`src/rtl/first_nios2_system_sysid_pkg.sv`:
```
// Shared constants for the system ID register block: register offsets,
// CAPS word layout and CTRL command bit.
package first_nios2_system_sysid_pkg;

  // Word offsets decoded on the register bus
  typedef enum logic [3:0] {
    REG_ID         = 4'd0,
    REG_TIMESTAMP  = 4'd1,
    REG_CAPS       = 4'd2,
    REG_UPTIME_LO  = 4'd3,
    REG_UPTIME_HI  = 4'd4,
    REG_CTRL       = 4'd5,
    REG_SCRATCH0   = 4'd8
  } reg_offset_e;

  // CAPS field positions
  localparam int CAPS_NUM_SCRATCH_LSB = 0;
  localparam int CAPS_NUM_SCRATCH_W   = 3;
  localparam int CAPS_UPTIME_W_LSB    = 8;
  localparam int CAPS_UPTIME_W_W      = 8;

  // CTRL bit that zeroes the uptime counter when written as 1
  localparam int CTRL_CLEAR_BIT = 0;

  // Builds the read-only CAPS word from the elaboration parameters
  function automatic logic [31:0] caps_word(input int unsigned uptime_w,
                                            input int unsigned num_scratch);
    logic [31:0] w;
    w = '0;
    w[CAPS_UPTIME_W_LSB +: CAPS_UPTIME_W_W]       = uptime_w[CAPS_UPTIME_W_W-1:0];
    w[CAPS_NUM_SCRATCH_LSB +: CAPS_NUM_SCRATCH_W] = num_scratch[CAPS_NUM_SCRATCH_W-1:0];
    return w;
  endfunction

endpackage

```
`src/rtl/first_nios2_system_sysid_uptime.sv`:
```
// Free-running uptime counter with a high-half snapshot register so that a
// 32-bit master can read a coherent LO/HI pair.
module first_nios2_system_sysid_uptime
  import first_nios2_system_sysid_pkg::*;
#(
  parameter int UPTIME_W = 48
) (
  input  logic        clock,
  input  logic        reset,
  input  logic        clear,
  input  logic        snap,
  output logic [31:0] lo,
  output logic [31:0] hi_snap
);

  logic [UPTIME_W-1:0]  count;
  logic [UPTIME_W-33:0] hi_reg;

  // Counter advances every cycle and wraps silently; clear wins over counting
  always_ff @(posedge clock) begin
    if (reset || clear) begin
      count <= '0;
    end else begin
      count <= count + UPTIME_W'(1);
    end
  end

  // Capture the upper bits whenever LO is read so HI reads are coherent
  always_ff @(posedge clock) begin
    if (reset) begin
      hi_reg <= '0;
    end else if (snap) begin
      hi_reg <= count[UPTIME_W-1:32];
    end
  end

  assign lo      = count[31:0];
  assign hi_snap = 32'(hi_reg);

endmodule

```
`src/rtl/first_nios2_system_sysid_regs.sv`:
```
// System ID register block: constant ID/timestamp/CAPS words, an uptime
// counter with coherent LO/HI reads, a clear command and scratch registers.
// Reads return one cycle later with a readdatavalid pulse.
module first_nios2_system_sysid_regs
  import first_nios2_system_sysid_pkg::*;
#(
  parameter logic [31:0] ID_VALUE    = 32'h5552_BEFD,
  parameter logic [31:0] TIMESTAMP   = 32'h0000_0000,
  parameter int          NUM_SCRATCH = 2,
  parameter int          UPTIME_W    = 48
) (
  input  logic        clock,
  input  logic        reset,
  input  logic [3:0]  address,
  input  logic        read,
  input  logic        write,
  input  logic [3:0]  byteenable,
  input  logic [31:0] writedata,
  output logic [31:0] readdata,
  output logic        readdatavalid
);

  logic        rd_accept;
  logic        clear_cmd;
  logic        snap_cmd;
  logic [31:0] uptime_lo;
  logic [31:0] uptime_hi;
  logic [31:0] rd_mux;
  logic        valid_q;
  logic [31:0] scratch [NUM_SCRATCH];

  // A write always wins over a simultaneous read, which is then dropped
  assign rd_accept = read && !write;
  assign clear_cmd = write && (address == REG_CTRL) && byteenable[0]
                     && writedata[CTRL_CLEAR_BIT];
  assign snap_cmd  = rd_accept && (address == REG_UPTIME_LO);

  first_nios2_system_sysid_uptime #(
    .UPTIME_W (UPTIME_W)
  ) u_uptime (
    .clock   (clock),
    .reset   (reset),
    .clear   (clear_cmd),
    .snap    (snap_cmd),
    .lo      (uptime_lo),
    .hi_snap (uptime_hi)
  );

  // Scratch registers update per byte lane at the write edge
  always_ff @(posedge clock) begin
    if (reset) begin
      for (int i = 0; i < NUM_SCRATCH; i++) begin
        scratch[i] <= '0;
      end
    end else if (write) begin
      for (int i = 0; i < NUM_SCRATCH; i++) begin
        for (int b = 0; b < 4; b++) begin
          if ((address == 4'(int'(REG_SCRATCH0) + i)) && byteenable[b]) begin
            scratch[i][8*b +: 8] <= writedata[8*b +: 8];
          end
        end
      end
    end
  end

  // Read decode; CTRL and unmapped offsets return zero
  always_comb begin
    rd_mux = '0;
    case (address)
      REG_ID:        rd_mux = ID_VALUE;
      REG_TIMESTAMP: rd_mux = TIMESTAMP;
      REG_CAPS:      rd_mux = caps_word(UPTIME_W, NUM_SCRATCH);
      REG_UPTIME_LO: rd_mux = uptime_lo;
      REG_UPTIME_HI: rd_mux = uptime_hi;
      default: begin
        for (int i = 0; i < NUM_SCRATCH; i++) begin
          if (address == 4'(int'(REG_SCRATCH0) + i)) begin
            rd_mux = scratch[i];
          end
        end
      end
    endcase
  end

  // Read pipeline register; readdata holds between accepted reads
  always_ff @(posedge clock) begin
    if (reset) begin
      readdata <= '0;
      valid_q  <= 1'b0;
    end else begin
      valid_q <= rd_accept;
      if (rd_accept) begin
        readdata <= rd_mux;
      end
    end
  end

  // A response still in flight when reset rises is suppressed immediately
  assign readdatavalid = valid_q && !reset;

endmodule

```
`config.mk`:
```
export PLATFORM = ihp-sg13g2
export DESIGN_NAME = first_nios2_system_sysid_regs
export DESIGN_NICKNAME = d
export VERILOG_FILES = /design/src/rtl/first_nios2_system_sysid_pkg.sv /design/src/rtl/first_nios2_system_sysid_uptime.sv /design/src/rtl/first_nios2_system_sysid_regs.sv
export SDC_FILE = /design/constraint.sdc
export NUM_CORES = 1
export LEC_CHECK = 0
export ABC_AREA = 1
export BUFFER_PORTS_ARGS = -buffer_cell sg13g2_buf_2
export CORE_MARGIN = 24
export CORE_UTILIZATION = 50
export DETAILED_ROUTE_END_ITERATION = 10
export GPL_TIMING_DRIVEN = 0
export PLACE_DENSITY = 0.75
export SYNTH_ARGS = -nofsm -noshare
export SYNTH_HDL_FRONTEND = slang
export SYNTH_SLANG_ARGS = --single-unit
```
`constraint.sdc`:
```
create_clock -name clock -period 3.8 [get_ports clock]
set_clock_uncertainty 0.05 [all_clocks]
set_input_delay 0.19 -clock clock [delete_from_list [all_inputs] [get_ports clock]]
set_output_delay 0.19 -clock clock [all_outputs]
set_load 0.05 [all_outputs]
```
==> impl_metrics.py, run 1 <==
metrics = {
    "sta": {
        "fanout_violations": 1,
        "fin_worst_setup_slack_ns": 0.3814,
        "report.final.slew_viol_count": 0,
        "period_share": 0.8996,
        "grt_setup_unrepaired": "no",
        "whs_ns": 0.1558,
        "finalSetupViolations": 0,
        "finalHoldViolations": 0,
        "fmax_mhz": 292.5,
        "fin_setup_tns_ns": 0,
        "min_period_ns": 3.419,
        "relSlewSlack": 0.8377,
        "transition_time_at_the_pin_with_the_least_slew_margin_ns": 0.4069,
    },
    "detailed_routing": {
        "drc": 0,
        "detailroute.via_count": 6902,
        "top_layer_used": "Metal5",
        "route.layer.metal2.wl_um": 15740,
        "routed-wl-metal3_um": 14940,
        "detailed_routing_iterations_pass_1": 4,
        "route.detailed.vias_per_inst": 5.648,
        "drt.antenna.violating_nets": 0,
        "drt_iter0_drc": 327,
        "detail_route.wirelength_um": 32240,
        "detailroute.wirelength.metal4_um": 1521,
        "wl_per_cell_um": 26.38,
    },
    "setup_path": {
        "path_cells": "nand2_2 -> nor3_2 -> nand4_1 -> nor3_2 -> nand4_1 -> nor3_2 -> nand4_1 -> nor3_2 -> nand4_1 -> nor3_2 -> nand4_1 -> nor3_2 -> and2_1 -> nor2_1 -> nor2_2",
        "worst_path_max_delay_cell": "sg13g2_nand4_1",
        "critPathRequiredTime_ns": 4.00,
        "worst-path-buf-inv": 0,
        "crit_type": "reg -> reg",
        "cp.arrival_ns": 3.61,
        "critical_path.top_delay_family": "simple AND/OR/NAND/NOR gates",
        "crit_path_frequent_cell": "sg13g2_nor3_2",
        "setup.worst_path.start_class": "flip-flop",
        "crit_path_max_fanout": 8,
        "cpPeakStageDelay_ns": 0.34,
        "end_kind": "flip-flop",
    },
    "cells_and_area": {
        "layout.nets": 1267,
        "flip_flop_count_of_the_largest_register_all_copies_and_words_added": 64,
        "biggestRegsByFlops": "scratch: 64 flops, u_uptime.count: 48 flops, readdata: 32 flops",
        "n_antenna_cell": 0,
        "top_register": "scratch",
        "utilization": 0.6788,
        "fin_area_sq_um": 17740,
        "synthToLayoutAreaGrowth_pct": 30.82,
        "most-common-layout-cells": "sg13g2_dfrbpq_1, sg13g2_tiehi, sg13g2_inv_1",
        "final_layout_size_suffix_gt1_frac": 0.1080,
    },
    "global_routing": {
        "global_route.usage.total": 0.09617,
        "grt_overflow": 0,
        "grt_start_max_net_pins": 17,
        "grt_antenna_before_repair": 0,
        "wire_length_of_the_first_global_routing_pass_um": 48850,
        "grt_pass1_vias": 6965,
    },
    "status": {
        "failing_checks": "fanout limit",
        "status": "finished with violations",
    },
    "cts": {
        "cts_buffer_depth": 3,
        "post-cts-setup-buffer-count": 0,
        "number_of_gates_given_a_new_drive_strength_after_cts": 0,
        "inserted_clock_buffers": 49,
        "clk_pin_slew_worst_paths_ns": 0.03,
        "worst_skew_pair.late_latency_ns": 0.38,
        "cts.sink_count": 161,
        "holdBufCountCts": 33,
        "cts_tree": "done",
        "h-tree-depth": 5,
        "cts_root_buffer": "sg13g2_buf_8",
    },
    "place": {
        "gpl.final_weighted_congestion": 0.5131,
        "placement.cell_area_sq_um": 15690,
        "dp.final_hpwl_um": 24730,
        "preCtsSetupSlack_ns": 0.4524,
        "port-buffer-count": 75,
    },
    "logic_synthesis": {
        "synth_largest_type_area_fraction": 0.5815,
        "yosys-top-cells-area": "sg13g2_dfrbpq_1, sg13g2_o21ai_1, sg13g2_inv_1",
        "synth_seq_cells": 161,
        "synth_cell_type_count": 22,
        "mappedNetlistArea_sq_um": 13560,
        "syn_area_per_cell_sq_um": 15.70,
        "yosys_warnings": 1,
        "synth.yosys.seq_area_share": 0.5815,
        "netlist_instances": 864,
        "netlist.top_cell.by_area": "sg13g2_dfrbpq_1",
    },
    "die": {
        "die_h_um": 212.7,
        "chipWidth_um": 212.7,
        "placeableCoreArea_sq_um": 26140,
        "taps": 0,
        "fp.dieArea_sq_um": 45240,
        "ios": 77,
        "num_rows": 42,
        "floorplan.initialDensity": 0.5189,
    },
    "power": {
        "pleak_nw": 633.0,
        "power_density_nw_per_um2": 246.5,
        "vdd_ir_drop_max_mv": 5.762,
    },
    "flow_run": {
        "drv.max_cap_violation_count": 0,
    },
    "min_path": {
        "min-delay-path-class": "in -> reg",
    },
}
-- Yosys cell counts --
master,number
sg13g2_a221oi_1,18
sg13g2_nand4_1,6
sg13g2_nor3_1,46
sg13g2_nor4_1,6
sg13g2_nand3_1,50
sg13g2_nor2_2,1
sg13g2_nand2_2,1
sg13g2_o21ai_1,121
sg13g2_a22oi_1,5
sg13g2_a21oi_1,57
sg13g2_inv_1,134
sg13g2_nor2b_1,11
sg13g2_and2_1,3
sg13g2_tiehi,1
sg13g2_dfrbpq_1,161
sg13g2_buf_1,42
sg13g2_nor3_2,6
sg13g2_and3_1,4
sg13g2_nand2_1,94
sg13g2_a21o_1,3
sg13g2_nand2b_1,1
sg13g2_nor2_1,93
-- power breakdown --
part | switching, mW | internal (mW)
clock | 0.565 | 1.25
combinational | 0.145 | 0.0666
sequential | 0.0119 | 2.34
total | 0.721 | 3.65
-- layout make-up --
class	instances	area (sq um)
clock inverter	1	5.443
sequential	161	7887
clock buffer	49	1504
multi-input combinational	526	4634
tie	161	1168
timing repair buffer	148	1510
buffer	42	304.8
inverter	134	729.4
fill	1259	8395
-- logic make-up (layout without fill, tap and decap cells) --
logic type,count (synthesis),count (layout),share of synthesized area
simple gates,322,322,0.1965
compound gates,204,204,0.1451
buf+inv,176,374,0.07626
flops,161,161,0.5815
other cells,1,161,0.0005351
-- metal layers --
metal	track usage	vias to the layer above
Metal1	-	3563
Metal2	0.2273	3140
Metal3	0.1603	196
Metal4	0.004374	3
Metal5	0	-
-- worst register-to-register path: cells and delay by family, from the launching register on --
family / cells / stage delay (ns)
flops: 1 / 0.25
simple gates: 15 / 3.00
-- final timing paths --
kind                                   startpoint                 end  slack (ns)  cells past startpoint
worst max-delay path            u_uptime.count[1]  u_uptime.count[44]        0.38                     15
worst min-delay path                         read        readdata[14]        0.16                      5
worst max register to register  u_uptime.count[1]  u_uptime.count[44]        0.38                     15
worst min register to register     scratch[1][13]      scratch[1][13]        0.24                      2
-- per-stage QoR --
step                      instances  total power [mW]
after floorplan                1024             2.471
after global placement         1099             2.540
after detailed placement       1139             2.552
after CTS                      1222             4.373
after global routing           1222             4.479
final                          1222             4.374
Power figures use the tool's default switching activity.
==> inputs of run 2 (changes only) <==
--- a/config.mk
+++ b/config.mk
@@ -6,12 +6,11 @@
 export NUM_CORES = 1
 export LEC_CHECK = 0
 export ABC_AREA = 1
-export BUFFER_PORTS_ARGS = -buffer_cell sg13g2_buf_2
 export CORE_MARGIN = 24
 export CORE_UTILIZATION = 50
 export DETAILED_ROUTE_END_ITERATION = 10
-export GPL_TIMING_DRIVEN = 0
-export PLACE_DENSITY = 0.75
+export DONT_BUFFER_PORTS = 1
+export PLACE_DENSITY = 0.72
 export SYNTH_ARGS = -nofsm -noshare
 export SYNTH_HDL_FRONTEND = slang
 export SYNTH_SLANG_ARGS = --single-unit
==> run 2 against run 1 <==
  * The flow still finishes with violations (fanout limit)
  * Routed wire length is 16% lower
  * Worst hold slack worse by 0.14 ns
  * Total power is 1.1% lower
  * Sequential share of layout area is 2.2 points higher
  * Final cell count is 8.1% lower
  * Die area stayed put
  * Fmax is 14% higher
  * Sequential cell count stayed put
  * Count of clock-buffer cells in the layout stayed put
  * Sequential power hardly changed
==> impl_metrics.py, run 2 (synthesis results as in run 1) <==
metrics = {
    "sta": {
        "period_share": 0.7922,
        "relSlewSlack": 0.8192,
        "fanout_violations": 1,
        "transition_time_at_the_pin_with_the_least_slew_margin_ns": 0.4534,
        "finalHoldViolations": 0,
        "report.final.slew_viol_count": 0,
        "finalSetupViolations": 0,
        "grt_setup_unrepaired": "no",
        "fin_setup_tns_ns": 0,
        "min_period_ns": 3.010,
        "fmax_mhz": 332.2,
        "whs_ns": 0.01466,
    },
    "setup_path": {
        "crit_path_max_fanout": 8,
        "worst_r2r_startpoint": "u_uptime.count[0]",
        "critical_path.top_delay_family": "simple AND/OR/NAND/NOR gates",
        "worst-path-buf-inv": 0,
        "cp.arrival_ns": 3.21,
        "setup.reg_to_reg.worst_slack_ns": 0.79,
        "worst_path_max_delay_cell": "sg13g2_nand4_1",
        "crit_type": "reg -> reg",
        "r2r.worst_path.cells": 15,
        "cpPeakStageDelay_ns": 0.25,
        "end_kind": "flip-flop",
        "crit_path_frequent_cell": "sg13g2_nor3_2",
        "path_cells": "nand2_2 -> nor3_2 -> nand4_1 -> nor3_2 -> nand4_1 -> nor3_2 -> nand4_1 -> nor3_2 -> nand4_1 -> nor3_2 -> nand4_1 -> nor3_2 -> and2_1 -> nor2_1 -> nor2_2",
        "regToRegEndpoint": "u_uptime.count[44]",
        "critPathRequiredTime_ns": 4.00,
        "setup.worst_path.start_class": "flip-flop",
    },
    "cts": {
        "holdBufCountCts": 36,
        "cts_buffer_depth": 3,
        "cts_root_buffer": "sg13g2_buf_8",
        "clk_pin_slew_worst_paths_ns": 0.03,
        "number_of_gates_given_a_new_drive_strength_after_cts": 0,
        "cts.sink_count": 161,
        "inserted_clock_buffers": 49,
        "cts_tree": "done",
        "post-cts-setup-buffer-count": 0,
        "h-tree-depth": 5,
        "worst_skew_pair.late_latency_ns": 0.37,
    },
    "cells_and_area": {
        "utilization": 0.6472,
        "layout.filler_cells": 1303,
        "regArea_sq_um": 7887,
        "layout.nets": 1168,
        "fin_area_sq_um": 16920,
        "most-common-layout-cells": "sg13g2_dfrbpq_1, sg13g2_tiehi, sg13g2_inv_1",
        "multi_input_comb_area_sq_um": 4634,
        "biggestRegsByFlops": "scratch: 64 flops, u_uptime.count: 48 flops, readdata: 32 flops",
        "flip_flop_count_of_the_largest_register_all_copies_and_words_added": 64,
        "final_layout_size_suffix_gt1_frac": 0.05076,
        "top_register": "scratch",
        "n_antenna_cell": 0,
        "synthToLayoutAreaGrowth_pct": 24.72,
    },
    "detailed_routing": {
        "wl_per_cell_um": 24.07,
        "drt_iter0_drc": 322,
        "route.layer.metal2.wl_um": 13760,
        "drc": 0,
        "detail_route.wirelength_um": 27030,
        "detailroute.wirelength.metal4_um": 538,
        "routed-wl-metal3_um": 12740,
        "drt.antenna.violating_nets": 0,
        "route.detailed.vias_per_inst": 5.475,
        "detailroute.via_count": 6148,
        "detailed_routing_iterations_pass_1": 4,
    },
    "global_routing": {
        "grt_antenna_before_repair": 0,
        "grt_start_max_net_pins": 17,
        "wire_length_of_the_first_global_routing_pass_um": 42310,
        "global_route.usage.total": 0.08114,
        "grt_overflow": 0,
        "grt_pass1_vias": 6390,
    },
    "power": {
        "power.switching_mw": 0.6978,
        "power_switching_share": 0.1613,
        "pwr-share-seq": 0.550,
        "pleak_nw": 673.3,
        "clock_power_share": 0.419,
        "vdd_ir_drop_max_mv": 5.991,
        "power_density_nw_per_um2": 255.8,
        "p_int_mw": 3.629,
        "p_comb_frac": 0.031,
    },
    "die": {
        "taps": 0,
        "placeableCoreArea_sq_um": 26140,
        "ios": 77,
        "floorplan.initialDensity": 0.5189,
        "num_rows": 42,
        "chipWidth_um": 212.7,
        "fp.dieArea_sq_um": 45240,
        "die_h_um": 212.7,
    },
    "min_path": {
        "timing.hold.worst.start": "reset",
        "timing.hold.worst_path_depth": 2,
        "min-delay-path-class": "in -> reg",
        "timing.hold.worst_endpoint": "scratch[0][28]",
    },
    "flow_run": {
        "drv.max_cap_violation_count": 0,
    },
    "place": {
        "placement.cell_area_sq_um": 14820,
        "gpl.final_weighted_congestion": 0.4995,
        "dp.final_hpwl_um": 20270,
        "port-buffer-count": 0,
    },
    "status": {
        "status": "finished with violations",
        "failing_checks": "fanout limit",
    },
}
run 2: how the worst max path moves through the flow:
| stage | start | end | depth (start not counted) |
|---|---|---|---|
| 6_report | u_uptime.count[0] | u_uptime.count[44] | 15 |
| 5_1_grt | u_uptime.count[0] | u_uptime.count[47] | 15 |
| 4_1_cts | u_uptime.count[0] | u_uptime.count[44] | 15 |
| 3_5_place_dp | u_uptime.count[0] | u_uptime.count[47] | 15 |
| 3_3_place_gp | u_uptime.count[0] | u_uptime.count[44] | 15 |
| 2_1_floorplan | u_uptime.count[0] | u_uptime.count[44] | 15 |
run 2: cell type report:
type / count / area share
Multi-Input combinational cell: 526 / 0.2739
Tie cell: 161 / 0.06908
Clock inverter: 1 / 0.0003218
Inverter: 134 / 0.04312
Clock buffer: 49 / 0.08892
Sequential cell: 161 / 0.4663
Timing Repair Buffer: 91 / 0.05835
run 2: power groups by stage:
stage	clock, mW	sequential [mW]	combinational, mW
after global placement	0	2.40	0.103
after floorplan	0	2.39	0.0771
final	1.81	2.38	0.135
after global routing	1.89	2.38	0.153
after detailed placement	0	2.40	0.105
after CTS	1.82	2.38	0.132
run 2: per-stage QoR:
| step | instances | setup slack, ns | power, mW |
|---|---|---|---|
| 3_3_place_gp | 1037 | 0.9013 | 2.504 |
| 3_5_place_dp | 1037 | 0.8006 | 2.505 |
| 5_1_grt | 1123 | 0.3641 | 4.430 |
| 2_1_floorplan | 1024 | 1.306 | 2.471 |
| 6_report | 1123 | 0.7898 | 4.328 |
| 4_1_cts | 1123 | 0.7772 | 4.334 |
run 2: worst register-to-register path: cells and delay by family (launching register included):
family,cells,stage delay [ns]
flops,1,0.21
simple gates,15,2.62
run 2: metal layers:
metal	up-vias	share of wire	GRT usage
Metal1	3339	-	-
Metal2	2711	0.51	0.1904
Metal3	98	0.47	0.1392
Metal4	0	0.020	0
Metal5	-	0	0
==> inputs of run 3 (changes only) <==
==> constraint.sdc (replaced) <==
create_clock -name clock -period 3.1 [get_ports clock]
set_clock_uncertainty 0.05 [all_clocks]
set_input_delay 0.155 -clock clock [delete_from_list [all_inputs] [get_ports clock]]
set_output_delay 0.155 -clock clock [all_outputs]
set_load 0.05 [all_outputs]
==> run 3 against run 2 <==
  * The run still ends with fanout limit unresolved
  * Via count grew 0.52%
  * Sequential power grew 23%
  * Total power grew 22%
  * Sequential share of layout area is essentially flat
  * Worst hold slack gained 0.038 ns
  * Final cell count grew 0.36%
  * Critical path depth grew 1
  * Highest routed layer is now Metal5
==> impl_metrics.py, run 3 (synthesis results as in run 1) <==
metrics = {
    "status": {
        "status": "finished with violations",
        "failing_checks": "fanout limit",
    },
    "flow_run": {
        "drv.max_cap_violation_count": 0,
    },
    "cells_and_area": {
        "final_layout_size_suffix_gt1_frac": 0.05146,
        "flip_flop_count_of_the_largest_register_all_copies_and_words_added": 64,
        "biggestRegsByFlops": "scratch: 64 flops, u_uptime.count: 48 flops, readdata: 32 flops",
        "n_antenna_cell": 0,
        "top_register": "scratch",
        "most-common-layout-cells": "sg13g2_dfrbpq_1, sg13g2_tiehi, sg13g2_inv_1",
        "layout.nets": 1172,
        "synthToLayoutAreaGrowth_pct": 24.86,
        "utilization": 0.6479,
    },
    "setup_path": {
        "setup.worst_path.start_class": "flip-flop",
        "critPathRequiredTime_ns": 3.30,
        "crit_path_max_fanout": 8,
        "end_kind": "flip-flop",
        "setup.reg_to_reg.worst_slack_ns": 0.31,
        "r2r.worst_path.cells": 16,
        "crit_type": "reg -> reg",
        "cp.arrival_ns": 2.99,
    },
    "detailed_routing": {
        "wl_per_cell_um": 24.03,
        "detailed_routing_iterations_pass_1": 4,
        "drc": 0,
        "route.detailed.vias_per_inst": 5.484,
        "drt.antenna.violating_nets": 0,
        "detailroute.via_count": 6180,
        "drt_iter0_drc": 291,
        "detail_route.wirelength_um": 27080,
    },
    "sta": {
        "min_period_ns": 2.785,
        "fmax_mhz": 359.0,
        "fin_worst_setup_slack_ns": 0.3148,
        "report.final.slew_viol_count": 0,
        "period_share": 0.8985,
        "transition_time_at_the_pin_with_the_least_slew_margin_ns": 0.4487,
        "finalHoldViolations": 0,
        "relSlewSlack": 0.8210,
        "finalSetupViolations": 0,
        "grt_setup_unrepaired": "no",
        "fin_setup_tns_ns": 0,
        "fanout_violations": 1,
    },
    "power": {
        "pleak_nw": 669.8,
        "power.switching_mw": 0.8478,
        "p_comb_frac": 0.031,
        "vdd_ir_drop_max_mv": 4.222,
        "p_int_mw": 4.448,
        "pwr-share-seq": 0.551,
        "power_switching_share": 0.1601,
        "clock_power_share": 0.418,
        "post-layout-total-power_mw": 5.297,
        "power_density_nw_per_um2": 312.8,
    },
    "die": {
        "taps": 0,
        "ios": 77,
        "placeableCoreArea_sq_um": 26140,
        "die_h_um": 212.7,
        "floorplan.initialDensity": 0.5189,
        "fp.dieArea_sq_um": 45240,
        "chipWidth_um": 212.7,
        "num_rows": 42,
    },
    "cts": {
        "cts.sink_count": 161,
        "number_of_gates_given_a_new_drive_strength_after_cts": 0,
        "cts_buffer_depth": 3,
        "inserted_clock_buffers": 49,
        "cts_tree": "done",
        "h-tree-depth": 5,
        "cts_root_buffer": "sg13g2_buf_8",
        "worst_skew_pair.late_latency_ns": 0.37,
        "clk_pin_slew_worst_paths_ns": 0.03,
    },
    "place": {
        "port-buffer-count": 0,
        "gpl.final_weighted_congestion": 0.5040,
        "dp.final_hpwl_um": 20210,
        "preCtsSetupSlack_ns": 0.3056,
    },
    "global_routing": {
        "grt_pass1_vias": 6437,
        "grt_start_max_net_pins": 17,
        "global_route.usage.total": 0.08172,
        "wire_length_of_the_first_global_routing_pass_um": 42600,
        "grt_antenna_before_repair": 0,
        "grt_overflow": 0,
    },
    "min_path": {
        "min-delay-path-class": "in -> reg",
        "timing.hold.worst_path_depth": 4,
    },
}
run 3: cell count changes in the layout (fill, tap and decap cells not counted):
cell,previous run,this run
sg13g2_dlygate4sd3_1,36,34
sg13g2_buf_4,0,1
sg13g2_buf_1,55,60
run 3: cell type report:
cell class,count,area (sq um)
inverter,134,729.4
fill,1294,9204
clock buffer,49,1504
sequential,161,7887
tie,161,1168
clock inverter,1,5.443
multi-input combinational,526,4634
timing repair buffer,95,1005
run 3: path summary, 6_finish.rpt:
kind,start,end
worst max-delay path,u_uptime.count[4],u_uptime.count[44]
worst min-delay path,reset,readdata[30]
worst min register to register,u_uptime.hi_reg[14],u_uptime.hi_reg[14]
worst max register to register,u_uptime.count[4],u_uptime.count[44]
run 3: per-layer routing:
metal   share of wire  up-vias  track usage  routed length, um
Metal1              -     3345            -                  -
Metal2           0.51     2732       0.1924              13740
Metal3           0.47      101       0.1397              12840
Metal4          0.018        2            0                491
Metal5        0.00030        -            0                  8
run 3: timing repair:
item / in CTS / in global routing
hold endpoints to repair: 72 / 0
endpoints found under the setup margin: 0 / 5
hold buffers: 34 / 0
setup buffers: 0 / 2
run 3: power groups by stage:
stage          sequential [mW]  combinational, mW  clock, mW
5_1_grt                   2.92              0.188       2.33
6_report                  2.92              0.166       2.21
2_1_floorplan             2.93             0.0945          0
3_3_place_gp              2.94              0.127          0
4_1_cts                   2.92              0.162       2.23
3_5_place_dp              2.94              0.128          0
run 3: metrics by stage:
step / hold slack, ns / cells / cell area, sq um
floorplan: 0.2081 / 1024 / 14720
global placement: 0.1760 / 1041 / 14850
detailed placement: 0.1828 / 1041 / 14850
CTS: 0.03496 / 1125 / 16910
global route: 0.06191 / 1127 / 16930
finish: 0.05279 / 1127 / 16930
run 3: worst max-delay path: stages (launching register included):
cell	delay, ns
sg13g2_dfrbpq_1	0.20
sg13g2_nand2_1	0.07
sg13g2_nor2_1	0.10
sg13g2_nand4_1	0.26
sg13g2_nor3_2	0.14
sg13g2_nand4_1	0.20
sg13g2_nor3_2	0.17
sg13g2_nand4_1	0.20
sg13g2_nor3_2	0.18
sg13g2_nand4_1	0.18
sg13g2_buf_4	0.12
sg13g2_nor3_2	0.09
sg13g2_nand4_1	0.22
sg13g2_nor3_2	0.25
sg13g2_and2_1	0.16
sg13g2_nor2_1	0.05
sg13g2_nor2_2	0.04
